$ cat src/rtl/jmb_dad_acc_pkg.sv
// Shared definitions for the jmb_dad frame accumulator: FSM encodings and default widths.
package jmb_dad_acc_pkg;

  localparam int DEF_DATA_W = 16;
  localparam int DEF_ACC_W  = 24;
  localparam int DEF_CNT_W  = 8;

  typedef enum logic [1:0] {
    ST_IDLE  = 2'd0,
    ST_ACCUM = 2'd1,
    ST_HOLD  = 2'd2
  } state_e;

endpackage

$ cat src/rtl/jmb_dad_sat_add.sv
// Combinational W-bit two's complement adder with signed-overflow flag.
// Optional clamping to the signed range when JMB_DAD_SAT_EN is defined.
module jmb_dad_sat_add #(
  parameter int W = 24
) (
  input  logic [W-1:0] a,
  input  logic [W-1:0] b,
  output logic [W-1:0] sum,
  output logic         ovf
);

  logic [W-1:0] raw;

  always_comb begin
    raw = a + b;
    ovf = (a[W-1] == b[W-1]) && (raw[W-1] != a[W-1]);
`ifdef JMB_DAD_SAT_EN
    // Both operands share a sign on overflow, so a's sign picks the rail.
    if (ovf) sum = a[W-1] ? {1'b1, {(W-1){1'b0}}} : {1'b0, {(W-1){1'b1}}};
    else     sum = raw;
`else
    sum = raw;
`endif
  end

endmodule

$ cat src/rtl/jmb_dad_acc.sv
// Frame accumulator: sums frame_len signed samples per frame and presents the total.
// Build option JMB_DAD_SAT_EN selects saturating instead of wrapping accumulation.
module jmb_dad_acc
  import jmb_dad_acc_pkg::*;
#(
  parameter int DATA_W = DEF_DATA_W,
  parameter int ACC_W  = DEF_ACC_W,
  parameter int CNT_W  = DEF_CNT_W
) (
  input  logic              clock,
  input  logic              reset_n,
  input  logic              in_valid,
  output logic              in_ready,
  input  logic [DATA_W-1:0] in_data,
  input  logic [CNT_W-1:0]  frame_len,
  output logic              out_valid,
  input  logic              out_ready,
  output logic [ACC_W-1:0]  out_data,
  output logic              out_ovf
);

  localparam logic [CNT_W:0] CNT_ONE = (CNT_W+1)'(1);

  // Length 0 means 2^CNT_W, which is exactly the zero pattern with a carry bit on top.
  function automatic logic [CNT_W:0] eff_len(input logic [CNT_W-1:0] len);
    return {~|len, len};
  endfunction

  state_e             state_q, state_d;
  logic [ACC_W-1:0]   acc_q, acc_d;
  logic [CNT_W:0]     cnt_q, cnt_d;
  logic [CNT_W-1:0]   len_q, len_d;
  logic               ovf_q, ovf_d;

  logic [ACC_W-1:0]   in_sext;
  logic [ACC_W-1:0]   add_sum;
  logic               add_ovf;
  logic [CNT_W:0]     cnt_inc;
  logic               accept;

  assign in_sext  = {{(ACC_W-DATA_W){in_data[DATA_W-1]}}, in_data};
  assign cnt_inc  = cnt_q + CNT_ONE;
  assign in_ready = (state_q != ST_HOLD) || out_ready;
  assign accept   = in_valid && in_ready;

  assign out_valid = (state_q == ST_HOLD);
  assign out_data  = acc_q;
  assign out_ovf   = ovf_q;

  jmb_dad_sat_add #(.W(ACC_W)) u_add (
    .a   (acc_q),
    .b   (in_sext),
    .sum (add_sum),
    .ovf (add_ovf)
  );

  always_comb begin
    state_d = state_q;
    acc_d   = acc_q;
    cnt_d   = cnt_q;
    len_d   = len_q;
    ovf_d   = ovf_q;
    case (state_q)
      ST_IDLE, ST_HOLD: begin
        // A HOLD accept overlaps the output transfer with the next frame's first sample.
        if (accept) begin
          acc_d   = in_sext;
          cnt_d   = CNT_ONE;
          len_d   = frame_len;
          ovf_d   = 1'b0;
          state_d = (eff_len(frame_len) == CNT_ONE) ? ST_HOLD : ST_ACCUM;
        end else if (state_q == ST_HOLD && out_ready) begin
          state_d = ST_IDLE;
        end
      end
      ST_ACCUM: begin
        if (accept) begin
          acc_d = add_sum;
          cnt_d = cnt_inc;
          ovf_d = ovf_q | add_ovf;
          if (cnt_inc == eff_len(len_q)) state_d = ST_HOLD;
        end
      end
      default: state_d = ST_IDLE;
    endcase
  end

  always_ff @(posedge clock or negedge reset_n) begin
    if (!reset_n) begin
      state_q <= ST_IDLE;
      acc_q   <= '0;
      cnt_q   <= '0;
      len_q   <= '0;
      ovf_q   <= 1'b0;
    end else begin
      state_q <= state_d;
      acc_q   <= acc_d;
      cnt_q   <= cnt_d;
      len_q   <= len_d;
      ovf_q   <= ovf_d;
    end
  end

endmodule

$ cat config.mk
export PLATFORM = asap7
export DESIGN_NAME = jmb_dad_acc
export DESIGN_NICKNAME = d
export VERILOG_FILES = /design/src/rtl/jmb_dad_acc_pkg.sv /design/src/rtl/jmb_dad_sat_add.sv /design/src/rtl/jmb_dad_acc.sv
export SDC_FILE = /design/constraint.sdc
export NUM_CORES = 1
export LEC_CHECK = 0
export BUFFER_PORTS_ARGS = -buffer_cell BUFx2_ASAP7_75t_R
export CAP_MARGIN = 20
export CORE_MARGIN = 2.5
export CORE_UTILIZATION = 45
export CORNER = BC
export CTS_BUF_LIST = BUFx8_ASAP7_75t_R
export DETAILED_ROUTE_END_ITERATION = 10
export PLACE_DENSITY_LB_ADDON = 0.2
export SYNTH_ARGS = -nofsm -noshare
export SYNTH_HDL_FRONTEND = slang
export SYNTH_SLANG_ARGS = --single-unit
$ cat constraint.sdc
# times in ps, capacitances in fF
create_clock -name clock -period 776 [get_ports clock]
set_clock_uncertainty 10 [all_clocks]
set_input_delay 116.4 -clock clock [delete_from_list [all_inputs] [get_ports clock]]
set_output_delay 116.4 -clock clock [all_outputs]
set_load 1 [all_outputs]
$ cat asap7_excerpts/config.mk
# From asap7/config.mk (excerpt)
# The design's config.mk overrides what is set with ?=.
export DONT_USE_CELLS          = *x1p*_ASAP7* *xp*_ASAP7*
export DONT_USE_CELLS          += SDF* ICG*
export PLACE_DENSITY ?= 0.60
export MIN_ROUTING_LAYER       ?= M2
export MIN_CLK_ROUTING_LAYER   ?= M4
export MAX_ROUTING_LAYER       ?= M7
$ cat asap7_excerpts/tech.lef
# From asap7/lef/asap7_tech_1x_201209.lef (excerpt)
LAYER M2
  TYPE ROUTING ;
  DIRECTION HORIZONTAL ;
  WIDTH 0.018 ;
  PITCH 0.045 0.036 ;
END M2
LAYER M3
  TYPE ROUTING ;
  DIRECTION VERTICAL ;
  PITCH 0.036 ;
  WIDTH 0.018 ;
END M3
LAYER M4
  TYPE ROUTING ;
  DIRECTION HORIZONTAL ;
  PITCH 0.048 ;
  WIDTH 0.024 ;
END M4
LAYER M5
  TYPE ROUTING ;
  DIRECTION VERTICAL ;
  PITCH 0.048 ;
  WIDTH 0.024 ;
END M5
LAYER M6
  TYPE ROUTING ;
  DIRECTION HORIZONTAL ;
  PITCH 0.064 ;
  WIDTH 0.032 ;
END M6
LAYER M7
  TYPE ROUTING ;
  DIRECTION VERTICAL ;
  PITCH 0.064 ;
  WIDTH 0.032 ;
  TYPE ROUTING ;
  DIRECTION VERTICAL ;
END M7
# From asap7/lef/asap7sc7p5t_28_R_1x_220121a.lef (excerpt)
SITE asap7sc7p5t
  CLASS CORE ;
  SIZE 0.054 BY 0.270 ;
END asap7sc7p5t
$ cat asap7_excerpts/setRC.tcl
# From asap7/setRC.tcl (excerpt)
# kohm/um and fF/um, for estimates until the routed wires are extracted.
set_layer_rc -layer M2 -resistance 4.62311E-02 -capacitance 1.84542E-01
set_layer_rc -layer M3 -resistance 3.63251E-02 -capacitance 1.53955E-01
set_layer_rc -layer M4 -resistance 2.03083E-02 -capacitance 1.89434E-01
set_layer_rc -layer M5 -resistance 1.93005E-02 -capacitance 1.71593E-01
set_layer_rc -layer M6 -resistance 1.18619E-02 -capacitance 1.76146E-01
set_layer_rc -layer M7 -resistance 1.25311E-02 -capacitance 1.47030E-01
set_wire_rc -signal -resistance 3.23151E-02 -capacitance 1.73323E-01
set_wire_rc -clock -resistance 5.13971E-02 -capacitance 1.44549E-01
$ cat asap7_excerpts/cells.lib
/* Excerpt of the cell library that the flow read, with its values unchanged. Cells: for some kinds
   of gate, the type with the most total area after synthesis (run 1). It also covers part of the
   worst setup path after synthesis (run 1). Some of that path's arcs have their delay table, in
   full. Of an arc's conditions, only those that set its delay on the path are kept. The other
   tables are samples, cut to their first index points. All files have the units and conditions of
   the first. Everything else is left out. */
/* asap7/lib/NLDM/asap7sc7p5t_AO_RVT_FF_nldm_211120.lib.gz */
library (asap7sc7p5t_AO_RVT_FF_nldm_211120) {
  delay_model : table_lookup;
  capacitive_load_unit (1,ff);
  leakage_power_unit : "1pW";
  time_unit : "1ps";
  voltage_unit : "1V";
  nom_temperature : 0;
  nom_voltage : 0.77;
  operating_conditions (PVT_0P77V_0C) {
    process : 1;
    temperature : 0;
    voltage : 0.77;
  }
  lu_table_template (delay_template_7x7_x1) {
    variable_1 : input_net_transition;
    variable_2 : total_output_net_capacitance;
  }
  cell (AO21x1_ASAP7_75t_R) {
    area : 0.08748;
    leakage_power () {
      value : 82.0151;
    }
    pin (Y) {
      direction : output;
      function : "(A1 * A2) + (B)";
    }
    pin (A1) {
      direction : input;
      capacitance : 0.620008;
    }
    pin (A2) {
      direction : input;
      capacitance : 0.634173;
    }
    pin (B) {
      direction : input;
      capacitance : 0.634463;
    }
  }
  cell (AO32x1_ASAP7_75t_R) {
    area : 0.11664;
    pin (Y) {
      direction : output;
      function : "(A1 * A2 * A3) + (B1 * B2)";
      timing () {
        related_pin : "A2";
        timing_sense : positive_unate;
        timing_type : combinational;
        when : "(A1 * A3 * B1 * !B2)";
        cell_fall (delay_template_7x7_x1) {
          index_1 ("5, 10, 20, 40, 80, 160, 320");
          index_2 ("0.72, 1.44, 2.88, 5.76, 11.52, 23.04, 46.08");
          values ( \
            "20.2424, 22.6815, 26.7646, 33.937, 47.5097, 74.217, 127.483", \
            "21.3967, 23.839, 27.9285, 35.1319, 48.7043, 75.415, 128.674", \
            "23.6934, 26.1286, 30.1894, 37.3923, 50.9531, 77.6618, 130.921", \
            "27.67, 30.1385, 34.2871, 41.5321, 55.1394, 81.8479, 135.121", \
            "33.7768, 36.3974, 40.6755, 48.0436, 61.6876, 88.4024, 141.656", \
            "43.0554, 45.8891, 50.3914, 57.974, 71.7443, 98.5528, 151.879", \
            "57.7046, 60.8854, 65.8004, 73.7967, 87.7961, 114.636, 167.954" \
          );
        }
      }
    }
    pin (A1) {
      direction : input;
      capacitance : 0.555933;
    }
    pin (A2) {
      direction : input;
      capacitance : 0.469737;
    }
    pin (A3) {
      direction : input;
      capacitance : 0.517448;
    }
    pin (B1) {
      direction : input;
      capacitance : 0.485909;
    }
    pin (B2) {
      direction : input;
      capacitance : 0.443089;
    }
  }
}
/* asap7/lib/NLDM/asap7sc7p5t_SIMPLE_RVT_FF_nldm_211120.lib.gz */
library (asap7sc7p5t_SIMPLE_RVT_FF_nldm_250407) {
  lu_table_template (delay_template_7x7) {
    variable_1 : input_net_transition;
    variable_2 : total_output_net_capacitance;
  }
  cell (AND2x2_ASAP7_75t_R) {
    area : 0.08748;
    pin (Y) {
      direction : output;
      function : "(A * B)";
      timing () {
        related_pin : "B";
        timing_sense : positive_unate;
        timing_type : combinational;
        cell_fall (delay_template_7x7) {
          index_1 ("5, 10, 20, 40, 80, 160, 320");
          index_2 ("1.44, 2.88, 5.76, 11.52, 23.04, 46.08, 92.16");
          values ( \
            "13.9294, 16.1726, 19.993, 26.9498, 40.448, 67.2566, 120.767", \
            "15.5715, 17.8149, 21.6388, 28.6146, 42.1023, 68.8939, 122.448", \
            "18.7696, 20.9977, 24.8384, 31.8057, 45.2973, 72.1149, 125.675", \
            "23.5796, 25.9486, 29.8863, 36.932, 50.426, 77.243, 130.764", \
            "30.38, 32.9329, 37.0757, 44.2087, 57.7727, 84.57, 138.107", \
            "40.1348, 43.0062, 47.404, 54.7516, 68.3536, 95.1079, 148.678", \
            "54.5025, 57.6843, 62.6229, 70.5026, 84.3015, 110.899, 164.382" \
          );
        }
      }
    }
    pin (A) {
      direction : input;
      capacitance : 0.565527;
    }
    pin (B) {
      direction : input;
      capacitance : 0.577011;
    }
  }
  cell (FAx1_ASAP7_75t_R) {
    area : 0.20412;
    pin (CON) {
      direction : output;
      function : "(!A * !B) + (!A * !CI) + (!B * !CI)";
      timing () {
        related_pin : "CI";
        timing_sense : negative_unate;
        timing_type : combinational;
        when : "(!A * B)";
        cell_rise (delay_template_7x7) {
          index_1 ("5, 10, 20, 40, 80, 160, 320");
          index_2 ("0.72, 1.44, 2.88, 5.76, 11.52, 23.04, 46.08");
          values ( \
            "13.4748, 17.357, 24.9282, 39.8634, 69.5852, 128.93, 247.564", \
            "14.9002, 18.8075, 26.4331, 41.4159, 71.1427, 130.533, 249.192", \
            "17.9819, 21.8717, 29.5052, 44.5427, 74.3594, 133.754, 252.422", \
            "23.0376, 27.7676, 35.8551, 50.8996, 80.7694, 140.195, 258.893", \
            "29.8491, 36.0523, 46.5197, 63.7903, 93.7402, 153.196, 271.911", \
            "39.5308, 47.439, 60.9668, 83.2717, 119.301, 179.353, 298.026", \
            "53.6574, 63.7387, 81.1901, 110.409, 157.159, 230.078, 350.627" \
          );
        }
      }
    }
    pin (SN) {
      direction : output;
      function : "(A * B * !CI) + (A * !B * CI) + (!A * B * CI) + (!A * !B * !CI)";
    }
    pin (A) {
      direction : input;
      capacitance : 2.04328;
    }
    pin (B) {
      direction : input;
      capacitance : 2.24198;
    }
    pin (CI) {
      direction : input;
      capacitance : 1.65129;
    }
  }
  cell (XNOR2x2_ASAP7_75t_R) {
    area : 0.16038;
    cell_leakage_power : 154.365;
    leakage_power () {
      value : 154.365;
    }
    pin (Y) {
      direction : output;
      function : "(A * B) + (!A * !B)";
    }
    pin (A) {
      direction : input;
      capacitance : 1.08224;
    }
    pin (B) {
      direction : input;
      capacitance : 1.01434;
    }
  }
}
/* asap7/lib/NLDM/asap7sc7p5t_SEQ_RVT_FF_nldm_220123.lib */
library (asap7sc7p5t_SEQ_RVT_FF_nldm_220123) {
  power_lut_template (passive_power_template_7x1) {
    variable_1 : input_transition_time;
  }
  cell (DFFASRHQNx1_ASAP7_75t_R) {
    area : 0.37908;
    leakage_power () {
      value : 190.671;
    }
    pin (QN) {
      direction : output;
      function : "IQN";
    }
    pin (CLK) {
      direction : input;
      capacitance : 0.503152;
      internal_power () {
        when : "(!D * !RESETN * !SETN * !QN)";
        rise_power (passive_power_template_7x1) {
          index_1 ("5, 10");
          values ( \
            "0.3345, 0.32966" \
          );
        }
      }
    }
    pin (D) {
      direction : input;
      capacitance : 0.623429;
    }
    pin (RESETN) {
      direction : input;
      capacitance : 0.802909;
    }
    pin (SETN) {
      direction : input;
      capacitance : 1.16446;
    }
    ff (IQN,IQNN) {
      clear : "!SETN";
      clocked_on : "CLK";
      next_state : "!D";
      preset : "!RESETN";
    }
  }
}
## The excerpt's cells in the synthesized netlist (run 1)

Instances and area:

| cell | count | area of all instances (um^2) |
|---|---|---|
| DFFASRHQNx1 | 44 | 16.680 |
| XNOR2x2 | 26 | 4.170 |
| AO21x1 | 37 | 3.237 |
| AND2x2 | 18 | 1.575 |
| AO32x1 | 2 | 0.233 |
| FAx1 | 1 | 0.204 |
| other types (39) | 332 | 34.788 |
| total | 460 | 60.886 |

## Slew, load and delay along the worst setup path after synthesis (run 1)

OpenSTA, ideal clock, no wires.

| launch | value |
|---|---|
| path type | input to register |
| arrival at the input port | 116.4 ps |

Arc by arc:

| cell | arc | edges | input slew (ps) | fanout | output load (fF) | arc delay (ps) | arrival at the output (ps) |
|---|---|---|---|---|---|---|---|
| AND2x2 | B -> Y | fall -> fall | 0.0 | 1 | 1.65 | 12.6 | 129.0 |
| FAx1 | CI -> CON | fall -> rise | 7.9 | 2 | 1.70 | 19.6 | 148.6 |
| INVx1 | A -> Y | rise -> fall | 37.3 | 1 | 1.08 | 10.9 | 159.4 |
| MAJx2 | C -> Y | fall -> fall | 13.5 | 3 | 2.55 | 23.6 | 183.1 |
| AO221x1 | B2 -> Y | fall -> fall | 11.6 | 2 | 1.51 | 24.1 | 207.1 |
| AO32x1 | A2 -> Y | fall -> fall | 12.7 | 1 | 1.08 | 23.2 | 230.4 |
| MAJx2 | C -> Y | fall -> fall | 10.4 | 2 | 1.61 | 21.2 | 251.6 |
| AO221x1 | B2 -> Y | fall -> fall | 9.3 | 1 | 1.70 | 24.0 | 275.6 |
| XNOR2x1 | B -> Y | fall -> fall | 13.6 | 1 | 0.56 | 15.2 | 290.7 |
| AO222x2 | B2 -> Y | fall -> fall | 8.8 | 1 | 0.62 | 29.5 | 320.2 |

| end of the path | value |
|---|---|
| arrival time | 320.2 ps |
| data required time | 760.1 ps |
| slack | 439.8 ps |

==> results of run 1 <==
cell families (layout without fill, tap and decap cells):
kind of cell               Yosys count  after routing
AOI/OAI and AO/OA                  138            138
and+or+nand+nor                    138            138
buffers and inverters               83            120
xor gates and xnor gates            46             46
DFF                                 44             44
adders and majority gates           10             10
other                                1             44
worst max-delay path, cell delays in order:
cell	delay, ps
BUFx2	47
INVx1	53
OA22x2	35
AO21x1	22
OR4x1	30
NAND2x1	8
AO221x1	25
XNOR2x1	16
AO222x2	19
power breakdown:
group / internal (mW) / total (mW) / switching, mW
clock: 0.0318 / 0.0664 / 0.0346
combinational: 0.262 / 0.484 / 0.222
sequential: 0.134 / 0.196 / 0.0618
total: 0.428 / 0.747 / 0.319
cells in the final DEF, fill, tap and decap left out, types with 9 or more instances in the layout:
cell          n
AND3x1       19
BUFx2        54
AO21x1       37
NOR2x1       15
AND2x2       18
DFFASRHQNx1  44
INVx1        53
XOR2x2       15
OR2x2        12
OA21x2       19
AO222x2      15
OAI21x1      16
MAJx2         9
OR3x1        18
NAND2x1      27
TIEHIx1      44
XNOR2x2      26
sequential cells by signal (all words and copies together), names as in the netlist:
signal    flops
out_ovf       1
state_q       2
len_q         8
cnt_q         9
out_data     24
final cells by class:
class	count	area share (%)
inverter	57	3.73
clock buffer	5	1.28
multi-input combinational	332	57.7
sequential	44	24.4
timing repair buffer	55	6.14
tie	44	2.81
clock inverter	3	0.384
tap	84	3.58
metal layers:
| layer | routed length (µm) | vias to the layer above |
|---|---|---|
| M1 | - | 1734 |
| M5 | 51 | 4 |
| M3 | 660 | 263 |
| M6 | 0 | 0 |
| M4 | 132 | 44 |
| M2 | 522 | 2601 |
| M7 | 0 | - |
worst paths after layout:
| kind | startpoint | cells past startpoint | slack, ps | to |
|---|---|---|---|---|
| worst max-delay path | in_data[15] | 9 | 409 | out_data[22]$_DFFE_PN0P_ |
| worst min-delay path | cnt_q[8]$_DFFE_PN0P_ | 1 | 36 | cnt_q[8]$_DFFE_PN0P_ |
| worst max register to register | state_q[0]$_DFFE_PN0P_ | 8 | 463 | out_data[18]$_DFFE_PN0P_ |
| worst min register to register | cnt_q[8]$_DFFE_PN0P_ | 1 | 36 | cnt_q[8]$_DFFE_PN0P_ |
| max in group asynchronous | reset_n | 1 | 631 | len_q[5]$_DFFE_PN0P_ |
| min in group asynchronous | reset_n | 1 | 97 | out_data[13]$_DFFE_PN0P_ |
through the flow:
stage	area, µm²	setup slack (ps)
3_5_place_dp	67.3	376
5_1_grt	68.4	405
4_1_cts	68.4	417
3_3_place_gp	67.0	370
2_1_floorplan	62.8	440
6_report	68.4	409
==> flow_summary.yaml, run 1 <==
placement:
  port_buffers: 54
  hpwl_um: 1030
  routabilityCongestion: 0.531
  dp_cells: 616
final_layout:
  n_fill_cell: 730
  final_cells: 624
  syn_to_final_growth_pct: 12.4
  ff_latch_area_um2: 16.7
  final_layout_size_suffix_gt1_share_pct: 37.8
  n_antenna_cell: 0
  multiInputGateArea_um2: 39.5
  nNetsFinal: 568
  final_util_pct: 52.2
cts:
  cts_tree: "built"
  clockRootBuffer: "BUFx8"
  post_cts_resized: 0
  htreeDepth: 2
  cts.sinks: 44
  tritoncts.num_buffers: 5
  cts_setup_buffers: 0
  clock_path_buffers: 2
  cts_hold_buf: 0
  path_clk_slew_ps: 14
  clock_latency_ps: 39
pwr:
  power_density_nw_per_um2: 10900
  vdd_drop_max_mv: 2.99
  leakagePower_nw: 37.7
  total_power_uw: 747
timing:
  fin_crit_sh_pct: 47.3
  tns_ps: 0
  tightest_slew_ps: 187
  fin_crit_ps: 367
  slew_headroom_pct: 41.5
  drv_slew: 0
  hold_violations: 0
  hold-worst-slack_ps: 36.5
  rsz0062_at_grt: "no"
  setup_violations: 0
  max_freq_mhz: 2720
critical_path:
  start_kind: "input pin"
  worstPathRequired_ps: 790
  critPathArrivalTime_ps: 382
  worstSetupEndpointType: "flip-flop"
  path_class: "input pin to flip-flop"
  worstPathMaxFanout: 31
synth:
  ys_types: 45
  synth_xor_area_share_pct: 12.2
  synth_largest_area_cell: "DFFASRHQNx1"
  synthArstFlopShare_pct: 100
  mappedNetlistArea_um2: 60.9
  synth-simple-area-share_pct: 21.6
  syn_avg_cell_area_um2: 0.132
  synthFlopType: "DFFASRHQNx1"
  synth_compound_area_share_pct: 28.7
  ys_ff_latch: 44
  synth_cells: 460
  synth_common_cells: "INVx1, DFFASRHQNx1, AO21x1"
  synth_top_cell_area_share_pct: 27.4
  ys_seq_area_share_pct: 27.4
  synth_area_leaders: "DFFASRHQNx1, XNOR2x2, AO21x1"
  synth_fa_ha_area_share_pct: 2.27
  ys_warn_count: 1
  synth_comb_area_leader: "compound AO/OA/AOI/OAI gates"
  synth.most_common_cell: "INVx1"
detailed_routing:
  first_pass_iters: 4
  drt_iter0_markers: 89
  wl_um: 1370
  wire_per_inst_um: 2.19
  drc_errors: 0
  vias: 4646
  vias_per_cell: 7.45
  antenna_left: 0
grt:
  m3_usage_pct: 11.6
  grt-ovfl-total: 0
  grt_max_degree: 45
  use_m4_pct: 2.40
  grt_use_m2_pct: 13.0
  grt_pass1_wl_um: 2140
  grt_util_all_layers_pct: 5.91
  grt_pass1_vias: 4194
  busiest_layer: "M2"
floorplanning:
  die_h_um: 16.6
  io_pins: 55
  coreArea_um2: 131
  die_w_um: 16.6
  dieArea_um2: 277
  initial_core_util_pct: 46.5
  num_rows: 42
status:
  status: "finished, final reports clean"
hold_path:
  hold_path_class: "flip-flop to flip-flop"
flow_run:
  drv_cap: 0
Power figures use the tool's default switching activity.
==> inputs of run 2 (changes only) <==
Clock period 776 ps to 320 ps, I/O delays scaled along.
==> run 2 against run 1 <==
Register-to-register slack got worse by 430 ps. Core utilization increased by 0.20 points. Die area stayed put.
==> flow_summary.yaml, run 2 (synthesis results as in run 1) <==
hold_path:
  whs_path_depth: 2
  hold_path_class: "input pin to flip-flop"
  worstHoldStart: "frame_len[6]"
  hold_path_end: "len_q[6]$_DFFE_PN0P_"
floorplanning:
  initial_core_util_pct: 46.5
  io_pins: 55
  coreArea_um2: 131
  dieArea_um2: 277
  die_h_um: 16.6
  die_w_um: 16.6
  num_rows: 42
placement:
  dp_cells: 621
  routabilityCongestion: 0.555
  hpwl_um: 1030
  port_buffers: 54
timing:
  fin_crit_ps: 288
  max_freq_mhz: 3470
  fin_crit_sh_pct: 90.0
  tns_ps: 0
  drv_slew: 0
  rsz0062_at_grt: "no"
  hold_violations: 0
  slew_headroom_pct: 50.5
  setup_violations: 0
  tightest_slew_ps: 158
  hold-worst-slack_ps: 12.3
critical_path:
  worstSetupEndpointType: "flip-flop"
  worstPathRequired_ps: 344
  critPathArrivalTime_ps: 312
  slowest_delay_ps: 45
  path_cells: "INVx1 -> AND2x2 -> FAx1 -> INVx1 -> MAJx2 -> AO221x1 -> AO32x1 -> MAJx2 -> AO221x1 -> XNOR2x1 -> AO222x2"
  start_kind: "flip-flop"
  worstPathMaxFanout: 3
  cpMaxStageDelayCell: "DFFASRHQNx1"
  rr_endpoint: "out_data[12]$_DFFE_PN0P_"
  r2r_slack_ps: 32
  path_class: "flip-flop to flip-flop"
  reg2reg_depth: 11
  rr_startpoint: "out_data[0]$_DFFE_PN0P_"
final_layout:
  syn_to_final_growth_pct: 12.8
  nNetsFinal: 573
  mostFrequentLayoutCells: "BUFx2, INVx1, DFFASRHQNx1, TIEHIx1, AO21x1"
  final_util_pct: 52.4
  largest_register_ffs: 24
  final_cells: 629
  n_antenna_cell: 0
  layout_commonest_cell: "BUFx2"
  final_layout_size_suffix_gt1_share_pct: 38.3
cts:
  clockRootBuffer: "BUFx8"
  tritoncts.num_buffers: 5
  htreeDepth: 2
  path_clk_slew_ps: 15
  clock_path_buffers: 2
  cts.sinks: 44
  post_cts_resized: 0
  cts_setup_buffers: 0
  cts_tree: "built"
  clock_latency_ps: 39
  cts_hold_buf: 0
grt:
  grt-ovfl-total: 0
  grt_pass1_vias: 4234
  grt_max_degree: 45
  grt_util_all_layers_pct: 5.86
  grt_pass1_wl_um: 2150
pwr:
  leakagePower_nw: 37.9
  power_density_nw_per_um2: 26300
  vdd_drop_max_mv: 6.90
detailed_routing:
  first_pass_iters: 4
  drc_errors: 0
  wire_per_inst_um: 2.15
  wl_um: 1350
  vias_per_cell: 7.44
  wl_m4_um: 130
  antenna_left: 0
  wl_m3_um: 662
  vias: 4682
  drt_iter0_markers: 108
  wl_m2_um: 507
flow_run:
  drv_cap: 0
status:
  status: "finished, final reports clean"
run 2: cell count changes in the layout (fill, tap and decap cells not counted):
| cell | before | now |
|---|---|---|
| BUFx12f | 1 | 0 |
| BUFx3 | 0 | 6 |
run 2: layer usage:
| metal | global-route usage (%) | share of wire, % | up-vias |
|---|---|---|---|
| M1 | - | - | 1743 |
| M2 | 12.7 | 37 | 2650 |
| M3 | 11.6 | 49 | 237 |
| M4 | 2.36 | 9.6 | 50 |
| M5 | 1.78 | 4.0 | 2 |
| M6 | 0 | 0 | 0 |
| M7 | 0 | 0 | - |
run 2: worst max path at each step:
stage,from,slack (ps),endpoint
finish,out_data[0]$_DFFE_PN0P_,32,out_data[12]$_DFFE_PN0P_
global route,out_data[0]$_DFFE_PN0P_,24,out_data[12]$_DFFE_PN0P_
CTS,out_data[0]$_DFFE_PN0P_,31,out_data[12]$_DFFE_PN0P_
detailed placement,in_data[0],30,out_data[12]$_DFFE_PN0P_
global placement,in_data[0],31,out_data[12]$_DFFE_PN0P_
floorplan,out_data[0]$_DFFE_PN0P_,42,out_data[12]$_DFFE_PN0P_
run 2: worst max-delay path: cells and delay by family, from the launching register on:
| kind | cells | cell delay, ps |
|---|---|---|
| AOI/OAI and AO/OA | 4 | 102 |
| adders and majority gates | 3 | 66 |
| DFF | 1 | 45 |
| buffers and inverters | 2 | 24 |
| and+or+nand+nor | 1 | 19 |
| xor gates and xnor gates | 1 | 15 |
run 2: stage by stage:
stage               power [mW]  area [µm²]  worst slack, ps
finish                    1.81        68.7             32.1
global route              1.88        68.7             24.4
floorplan                 1.51        62.8             41.6
detailed placement        1.65        67.5             30.0
CTS                       1.82        68.7             30.8
global placement          1.64        67.5             30.9
run 2: final cells by class:
cell class	instances	area, µm²
well taps	84	2.45
multi-input cells	332	39.5
clock inverters	3	0.262
fillers	720	62.4
repair buffers	60	4.46
inverters	57	2.55
tie cells	44	1.92
flip-flops and latches	44	16.7
clock buffers	5	0.875
run 2: where the power goes:
group          switching, mW  internal, mW
clock network         0.0838        0.0771
logic                  0.548         0.633
registers              0.141         0.326
total                  0.772          1.04
==> inputs of run 3 (changes only) <==
Settings changed: CAP_MARGIN 20 to default, CTS_BUF_LIST BUFx8_ASAP7_75t_R to default.
==> run 3 against run 2 <==
Worst hold slack got worse by 8.5 ps. Cell area fell by 0.53%. Cell count did not move. Non-clock buffer count did not move. Register-to-register slack got worse by 2 ps. Core utilization fell by 0.28 points. Sequential share of layout area rose by 0.13 points. Via count fell by 1.2%. Worst setup slack got worse by 1.8 ps. First-iteration DRC count rose by 10%. Maximum frequency fell by 0.64%. Critical path type unchanged. Largest power group unchanged.
==> flow_summary.yaml, run 3 (synthesis results as in run 1) <==
floorplanning:
  die_w_um: 16.6
  die_h_um: 16.6
  num_rows: 42
  coreArea_um2: 131
  io_pins: 55
  initial_core_util_pct: 46.5
  dieArea_um2: 277
final_layout:
  mostFrequentLayoutCells: "BUFx2, INVx1, DFFASRHQNx1, TIEHIx1, AO21x1"
  nNetsFinal: 573
  fin_area_um2: 68.3
  layout_commonest_cell: "BUFx2"
  ff_latch_area_um2: 16.7
  n_fill_cell: 719
  n_antenna_cell: 0
  largest_register_ffs: 24
  final_util_pct: 52.1
  syn_to_final_growth_pct: 12.2
  final_layout_size_suffix_gt1_share_pct: 38.3
  multiInputGateArea_um2: 39.5
pwr:
  switching_power_uw: 770
  vdd_drop_max_mv: 6.02
  swShare_pct: 43.5
  p_clk_share_pct: 7.0
  power_density_nw_per_um2: 25900
  leakagePower_nw: 37.5
  comb_power_share_pct: 66.7
  p_seq_share_pct: 26.3
  internal-power_mw: 1.00
cts:
  cts_setup_buffers: 0
  cts_tree: "built"
  htreeDepth: 2
  clockRootBuffer: "BUFx4"
  cts_hold_buf: 0
  cts.sinks: 44
  tritoncts.num_buffers: 5
  clock_latency_ps: 45
  post_cts_resized: 0
  clock_path_buffers: 2
  path_clk_slew_ps: 22
detailed_routing:
  wl_m4_um: 128
  wl_m2_um: 511
  wire_per_inst_um: 2.15
  antenna_left: 0
  first_pass_iters: 4
  drt_iter0_markers: 119
  vias: 4627
  vias_per_cell: 7.36
  wl_um: 1350
  wl_m3_um: 660
  drc_errors: 0
placement:
  hpwl_um: 1030
  routabilityCongestion: 0.555
  port_buffers: 54
  placed_area_um2: 67.5
timing:
  hold_violations: 0
  tns_ps: 0
  slew_headroom_pct: 50.5
  setup_violations: 0
  max_freq_mhz: 3450
  fin_crit_ps: 290
  hold-worst-slack_ps: 3.82
  rsz0062_at_grt: "no"
  drv_slew: 0
  fin_crit_sh_pct: 90.5
  tightest_slew_ps: 158
critical_path:
  start_kind: "flip-flop"
  rr_endpoint: "out_data[12]$_DFFE_PN0P_"
  critPathArrivalTime_ps: 320
  rr_startpoint: "out_data[0]$_DFFE_PN0P_"
  worstPathMaxFanout: 3
  r2r_slack_ps: 30
  cpMaxStageDelayCell: "DFFASRHQNx1"
  path_class: "flip-flop to flip-flop"
  worstPathRequired_ps: 351
  reg2reg_depth: 11
  worstSetupEndpointType: "flip-flop"
  slowest_delay_ps: 47
  path_cells: "INVx1 -> AND2x2 -> FAx1 -> INVx1 -> MAJx2 -> AO221x1 -> AO32x1 -> MAJx2 -> AO221x1 -> XNOR2x1 -> AO222x2"
grt:
  grt_util_all_layers_pct: 5.86
  grt-ovfl-total: 0
  grt_max_degree: 45
  grt_pass1_vias: 4227
  grt_pass1_wl_um: 2140
hold_path:
  hold_path_class: "input pin to flip-flop"
  hold_path_end: "len_q[6]$_DFFE_PN0P_"
  worstHoldStart: "frame_len[6]"
  whs_path_depth: 2
status:
  status: "finished, final reports clean"
flow_run:
  drv_cap: 0
==> run 3: cell count changes in the layout (fill, tap and decap cells not counted) <==
cell | previous run | this run
BUFx4 | 0 | 5
BUFx8 | 5 | 0
==> run 3: power groups by stage <==
| stage | sequential [mW] | combinational (mW) | clock [mW] |
|---|---|---|---|
| floorplan | 0.410 | 1.10 | 0 |
| global placement | 0.469 | 1.17 | 0 |
| detailed placement | 0.471 | 1.18 | 0 |
| CTS | 0.465 | 1.19 | 0.127 |
| global route | 0.474 | 1.23 | 0.135 |
| finish | 0.466 | 1.18 | 0.125 |
==> run 3: how the worst max path moves through the flow <==
stage,startpoint,end,slack [ps],cells past startpoint
2_1_floorplan,out_data[0]$_DFFE_PN0P_,out_data[12]$_DFFE_PN0P_,42,11
3_3_place_gp,in_data[0],out_data[12]$_DFFE_PN0P_,31,11
3_5_place_dp,in_data[0],out_data[12]$_DFFE_PN0P_,30,11
4_1_cts,out_data[0]$_DFFE_PN0P_,out_data[12]$_DFFE_PN0P_,29,11
5_1_grt,out_data[0]$_DFFE_PN0P_,out_data[12]$_DFFE_PN0P_,22,11
6_report,out_data[0]$_DFFE_PN0P_,out_data[12]$_DFFE_PN0P_,30,11
==> run 3: cell type report <==
class,count,area share (%)
clock buffer,5,0.747
tie,44,2.82
multi-input combinational,332,57.8
timing repair buffer,60,6.53
tap,84,3.59
clock inverter,3,0.384
sequential,44,24.4
inverter,57,3.73
==> run 3: metal layers <==
layer / vias up / GRT usage, %
M2: 2607 / 12.8
M4: 47 / 2.36
M6: 0 / 0
M3: 228 / 11.5
M1: 1743 / -
M7: - / 0
M5: 2 / 1.82
==> run 3: metrics by stage <==
stage | std cells | setup slack, ps | power, mW
finish | 629 | 30.3 | 1.77
floorplan | 503 | 41.6 | 1.51
global placement | 621 | 30.9 | 1.64
detailed placement | 621 | 30.0 | 1.65
CTS | 629 | 29.4 | 1.78
global route | 629 | 22.1 | 1.84
==> run 3: critical path, delay by kind of cell, from the launching register on <==
| family | cells | cell delay [ps] |
|---|---|---|
| AOI/OAI and AO/OA | 4 | 102 |
| adders and majority gates | 3 | 66 |
| DFF | 1 | 47 |
| buffers and inverters | 2 | 24 |
| and+or+nand+nor | 1 | 19 |
| xor gates and xnor gates | 1 | 15 |
